**config.mk**
```make
export PLATFORM = asap7
export DESIGN_NAME = cpu_fetch_decode
export DESIGN_NICKNAME = d
export VERILOG_FILES = /design/src/rtl/cpu_fetch_decode.sv
export SDC_FILE = /design/constraint.sdc
export NUM_CORES = 1
export LEC_CHECK = 0
export ABC_AREA = 0
export BUFFER_PORTS_ARGS = -buffer_cell BUFx4_ASAP7_75t_R
export CORE_MARGIN = 2
export CORE_UTILIZATION = 44
export CORNER = TC
export CTS_CLUSTER_DIAMETER = 8
export CTS_CLUSTER_SIZE = 14
export DETAILED_ROUTE_END_ITERATION = 8
export MAX_ROUTING_LAYER = M5
export PLACE_DENSITY = 0.75
export SYNTH_ARGS = -nofsm -noshare
export SYNTH_HDL_FRONTEND = slang
export SYNTH_SLANG_ARGS = --single-unit
export TNS_END_PERCENT = 20
```
**constraint.sdc**
```tcl
# times in ps, capacitances in fF
create_clock -name Clk -period 245 [get_ports Clk]
set_input_delay 0 -clock Clk [delete_from_list [all_inputs] [get_ports Clk]]
set_output_delay 0 -clock Clk [all_outputs]
set_load 1 [all_outputs]
```
**src/rtl/cpu_fetch_decode.sv**
```systemverilog
// cpu_fetch_decode: multi-cycle instruction fetch/decode sequencer.
// Owns the PC, sequences a fixed-latency RAM read, latches the fetched word,
// slices the decode fields and hands the instruction downstream over a
// valid/ready handshake with branch redirect, squash and halt.
// Optional macro CPU_FETCH_PERF_EN adds saturating Fetch_Count/Squash_Count.
// DATA_W must be at least 32; decode fields come from Instruction[31:0].
`timescale 1ns/1ps

module cpu_fetch_decode #(
  parameter int unsigned ADDR_W   = 16,
  parameter int unsigned DATA_W   = 32,
  parameter int unsigned MEM_LAT  = 1,
  parameter int unsigned PC_RESET = 0,
  parameter int unsigned PC_STEP  = 1
) (
  input  logic              Clk,
  input  logic              Reset,
  input  logic              Start,
  input  logic              Halt,
  output logic              Mem_Enable,
  output logic              Mem_RW,
  output logic [ADDR_W-1:0] Mem_Address,
  input  logic [DATA_W-1:0] Mem_Data,
  output logic              Inst_Valid,
  input  logic              Inst_Ready,
  input  logic              Branch_Taken,
  input  logic [ADDR_W-1:0] Branch_Target,
  output logic [DATA_W-1:0] Instruction,
  output logic [3:0]        Cond,
  output logic [3:0]        OpCode,
  output logic              S,
  output logic [3:0]        destination,
  output logic [3:0]        source_2,
  output logic [3:0]        source_1,
  output logic [4:0]        IV_ShiftRor,
  output logic [15:0]       IV_Mov,
  output logic [ADDR_W-1:0] PC,
  output logic              Busy
`ifdef CPU_FETCH_PERF_EN
  ,
  output logic [31:0]       Fetch_Count,
  output logic [15:0]       Squash_Count
`endif
);

  localparam int unsigned CNT_W = (MEM_LAT > 1) ? $clog2(MEM_LAT) : 1;

  typedef enum logic [1:0] {
    S_IDLE,
    S_FETCH,
    S_WAIT,
    S_VALID
  } state_t;

  state_t              state, state_n;
  logic [CNT_W-1:0]    cnt, cnt_n;
  logic [ADDR_W-1:0]   pc, pc_n;
  logic [DATA_W-1:0]   instr, instr_n;
  logic                halt_pend, halt_n;

  // State, PC, wait counter, instruction latch and pending-halt flag
  always_ff @(posedge Clk or negedge Reset) begin
    if (!Reset) begin
      state     <= S_IDLE;
      cnt       <= '0;
      pc        <= ADDR_W'(PC_RESET);
      instr     <= '0;
      halt_pend <= 1'b0;
    end else begin
      state     <= state_n;
      cnt       <= cnt_n;
      pc        <= pc_n;
      instr     <= instr_n;
      halt_pend <= halt_n;
    end
  end

  // Next-state logic; a Halt seen while busy is remembered until the
  // presented instruction is accepted (or the read is squashed).
  always_comb begin
    state_n = state;
    cnt_n   = cnt;
    pc_n    = pc;
    instr_n = instr;
    halt_n  = halt_pend;
    case (state)
      S_IDLE: begin
        halt_n = 1'b0;
        if (Start) state_n = S_FETCH;
      end
      S_FETCH: begin
        if (Halt) halt_n = 1'b1;
        cnt_n   = CNT_W'(MEM_LAT - 1);
        state_n = S_WAIT;
      end
      S_WAIT: begin
        if (Halt) halt_n = 1'b1;
        if (Branch_Taken) begin
          pc_n = Branch_Target;
          if (Halt || halt_pend) begin
            state_n = S_IDLE;
            halt_n  = 1'b0;
          end else begin
            state_n = S_FETCH;
          end
        end else if (cnt == '0) begin
          instr_n = Mem_Data;
          pc_n    = pc + ADDR_W'(PC_STEP);
          state_n = S_VALID;
        end else begin
          cnt_n = cnt - 1'b1;
        end
      end
      S_VALID: begin
        if (Halt) halt_n = 1'b1;
        if (Inst_Ready) begin
          if (Branch_Taken) pc_n = Branch_Target;
          if (Halt || halt_pend) begin
            state_n = S_IDLE;
            halt_n  = 1'b0;
          end else begin
            state_n = S_FETCH;
          end
        end
      end
      default: state_n = S_IDLE;
    endcase
  end

  // Outputs and decode slices of the latched word
  always_comb begin
    Mem_Enable  = (state == S_FETCH);
    Mem_RW      = 1'b1;
    Mem_Address = pc;
    Inst_Valid  = (state == S_VALID);
    Busy        = (state != S_IDLE);
    PC          = pc;
    Instruction = instr;
    Cond        = instr[31:28];
    OpCode      = instr[27:24];
    S           = instr[23];
    destination = instr[22:19];
    source_2    = instr[18:15];
    source_1    = instr[14:11];
    IV_ShiftRor = instr[10:6];
    IV_Mov      = instr[18:3];
  end

`ifdef CPU_FETCH_PERF_EN
  logic accept, squash;
  assign accept = (state == S_VALID) && Inst_Ready;
  assign squash = (state == S_WAIT) && Branch_Taken;

  // Saturating accepted-instruction and squashed-read counters
  always_ff @(posedge Clk or negedge Reset) begin
    if (!Reset) begin
      Fetch_Count  <= '0;
      Squash_Count <= '0;
    end else begin
      if (accept && (Fetch_Count != '1))  Fetch_Count  <= Fetch_Count + 1'b1;
      if (squash && (Squash_Count != '1)) Squash_Count <= Squash_Count + 1'b1;
    end
  end
`endif

endmodule

```
==> impl_metrics.tcl <==
set metrics [dict create \
    num_antenna_cells 0 \
    drt_iter0_drc 93 \
    h-tree-depth 2 \
    die_width_um 14.0 \
    drc 0 \
    end_kind "flip-flop" \
    hp-class "input pin to flip-flop" \
    power_density_nw_per_um2 25400 \
    max_freq_ghz 4.14 \
    setup_viol 0 \
    grt_remaining_overflow 0 \
    numCtsBuffers 5 \
    dpl.cell_count 584 \
    clock-root-buffer "BUFx2" \
    die_area_um2 196 \
    finClkSkew_ps 7.77 \
    gp_congestion 0.588 \
    synth_compound_area_share_pct 20.8 \
    arrival_ps 287 \
    cap_violations 0 \
    ys_ff_latch 51 \
    whs_ps 7.61 \
    m2_length_um 489 \
    hold_viol 0 \
    io_pins 164 \
    vias 4276 \
    grt_pass1_vias 4061 \
    synth_xor_area_share_pct 0 \
    area_growth_pct 63.7 \
    synthArstFlopShare_pct 100 \
    grt_usage_pct 10.6 \
    postCtsSetupBuffers 0 \
    leakage_nw 55.8 \
    fillers 465 \
    cts_tree "built" \
    firstDrtPassIters 2 \
    die_height_um 14.0 \
    avgSynthCellArea_um2 0.126 \
    yosys.area_share.simple_pct 16.7 \
    initial_core_util_pct 45.6 \
    worstPathRequired_ps 290 \
    final_net_count 708 \
    grt_first_pass_wirelength_um 2090 \
    r2r_cells 6 \
    cp-start-kind "flip-flop" \
    min_period_ps 241 \
    synth_top_area_cell "DFFASRHQNx1" \
    cts_buffer_depth 2 \
    yosys.area.top_type_share_pct 43.9 \
    critPathMaxFanout 9 \
    maxSlewViolCount 0 \
    worst_pin_slew_ps 236 \
    clk_pin_slew_ps 45 \
    min_delay_path_depth 5 \
    ys_types 31 \
    rsz0062_at_grt "yes" \
    ys_warn_count 1 \
    drtAntennaViolNets 0 \
    grt_max_degree 52 \
    worstSetupPathType "flip-flop to flip-flop" \
    via_per_inst 5.89 \
    synth_common_cells "BUFx2 (71), INVx1 (55), DFFASRHQNx1 (51), AO21x1 (49), NOR2x1 (38)" \
    io_buffers 162 \
    m3_wirelength_um 629 \
    wl_per_cell_um 1.92 \
    syn-instance-count 351 \
    fin_crit_sh_pct 98.5 \
    ff_latch_area_um2 19.3 \
    outcome "complete, no violations" \
    fin_util_pct 74.7 \
    syn-cell-area_um2 44.1 \
    fin_cells 726 \
    ys_seq_area_share_pct 43.9 \
    final_layout_size_suffix_gt1_share_pct 53.4 \
    ys.flop_type "DFFASRHQNx1" \
    totalWireLength_um 1400 \
    yosys.area_share.adder_pct 0 \
    ir_drop_mv 10.4 \
    synth_comb_area_leader "compound AO/OA/AOI/OAI gates" \
    rows 36 \
    relSlewSlack_pct 26.2 \
    place_hpwl_um 993 \
    m4_length_um 204 \
    core_um2 96.6 \
    yosysMostFrequentCell "BUFx2" \
    synthTopCellsByArea "DFFASRHQNx1 (44%), BUFx2 (12%), AO21x1 (9.7%), NOR2x1 (7.5%), INVx1 (5.5%)" \
    cts.sinks 51 \
    multi_input_area_um2 16.6 \
    clk_latency_ps 59 \
]
[flip-flops by register name, indices dropped and copies added, names as in the netlist]
signal	flops
state	2
Mem_Address	16
halt_pend	1
Instruction	32
[metal layers]
layer / global-route usage, % / vias to the layer above / part of all wire, %
M3: 15.7 / 351 / 45
M5: 2.53 / 0 / 5.2
M2: 17.3 / 2225 / 35
M7: - / - / 0
M4: 4.31 / 65 / 15
M6: - / 0 / 0
M1: - / 1635 / -
[report_power, final]
group / leakage (nW) / switching (W) / internal [W]
Sequential: 8.80 / 0.0000936 / 0.000418
Clock: 0.520 / 0.0000797 / 0.0000249
Combinational: 46.4 / 0.000493 / 0.000726
[cell usage in the layout, fill, tap and decap left out, types with 2 or more instances in the layout]
cell and instances:
BUFx4 162, BUFx2 140, INVx1 55, TIEHIx1 52
DFFASRHQNx1 51, AO21x1 49, NOR2x1 37, BUFx3 20
AO22x1 13, OR3x1 9, OR4x1 8, OA21x2 5
AND3x1 5, AND2x2 4, OR2x2 3, AOI21x1 3
OAI21x1 3, AND4x1 3, OA211x2 3, AOI211x1 3
AO32x1 3, BUFx6f 3, NAND2x1 2, INVx3 2
AND5x1 2, OAI22x1 2, NOR3x1 2, AOI22x1 2
[worst max-delay path: stages (launching register included)]
cell         delay [ps]
DFFASRHQNx1          80
BUFx3                31
AND2x2               32
BUFx3                34
NOR2x1               13
AO21x1               18
BUFx2                18
[cells by family (layout without fill, tap and decap cells)]
logic type             after synthesis  count (layout)
other                                1              52
buffers and inverters              133             385
AND/OR/NAND/NOR                     79              79
AO/OA/AOI/OAI                       87              87
flip-flops                          51              51
[worst paths after layout]
check | start | end | slack (ps)
max | state[0] | Instruction[23] | 4
min | Inst_Ready | state[1] | 8
max reg2reg | state[0] | Instruction[23] | 4
min reg2reg | Mem_Address[11] | Mem_Address[11] | 72
max in group asynchronous | Reset | Mem_Address[4] | 179
min in group asynchronous | Reset | Instruction[11] | 10
[final cells by class]
class                   count  area share (%)
clock buffers               5           0.505
clock inverters             2           0.222
inverters                  57            3.52
multi-input cells         166            23.1
flip-flops and latches     51            26.8
well taps                  72            2.91
tie cells                  52            3.15
repair buffers            321            39.9
[timing repair]
item | 4_1_cts | 5_1_grt
hold buffers | 119 | 16
endpoints found under the hold margin | 102 | 16
resized for setup | 0 | 3
setup endpoints to repair | 0 | 12
[metrics by stage]
step / total power (W) / cell area [um^2] / setup TNS, ps / setup slack [ps]
after global placement: 0.00163 / 61.6 / 0 / 13.6
final: 0.00183 / 72.2 / 0 / 3.69
after global routing: 0.00192 / 72.2 / -13.1 / -4.46
after CTS: 0.00183 / 70.8 / 0 / 1.30
after detailed placement: 0.00165 / 61.6 / 0 / 9.72
after floorplan: 0.00118 / 46.3 / -9.82 / -7.78
Note: power is estimated with default switching activity, not from simulation.
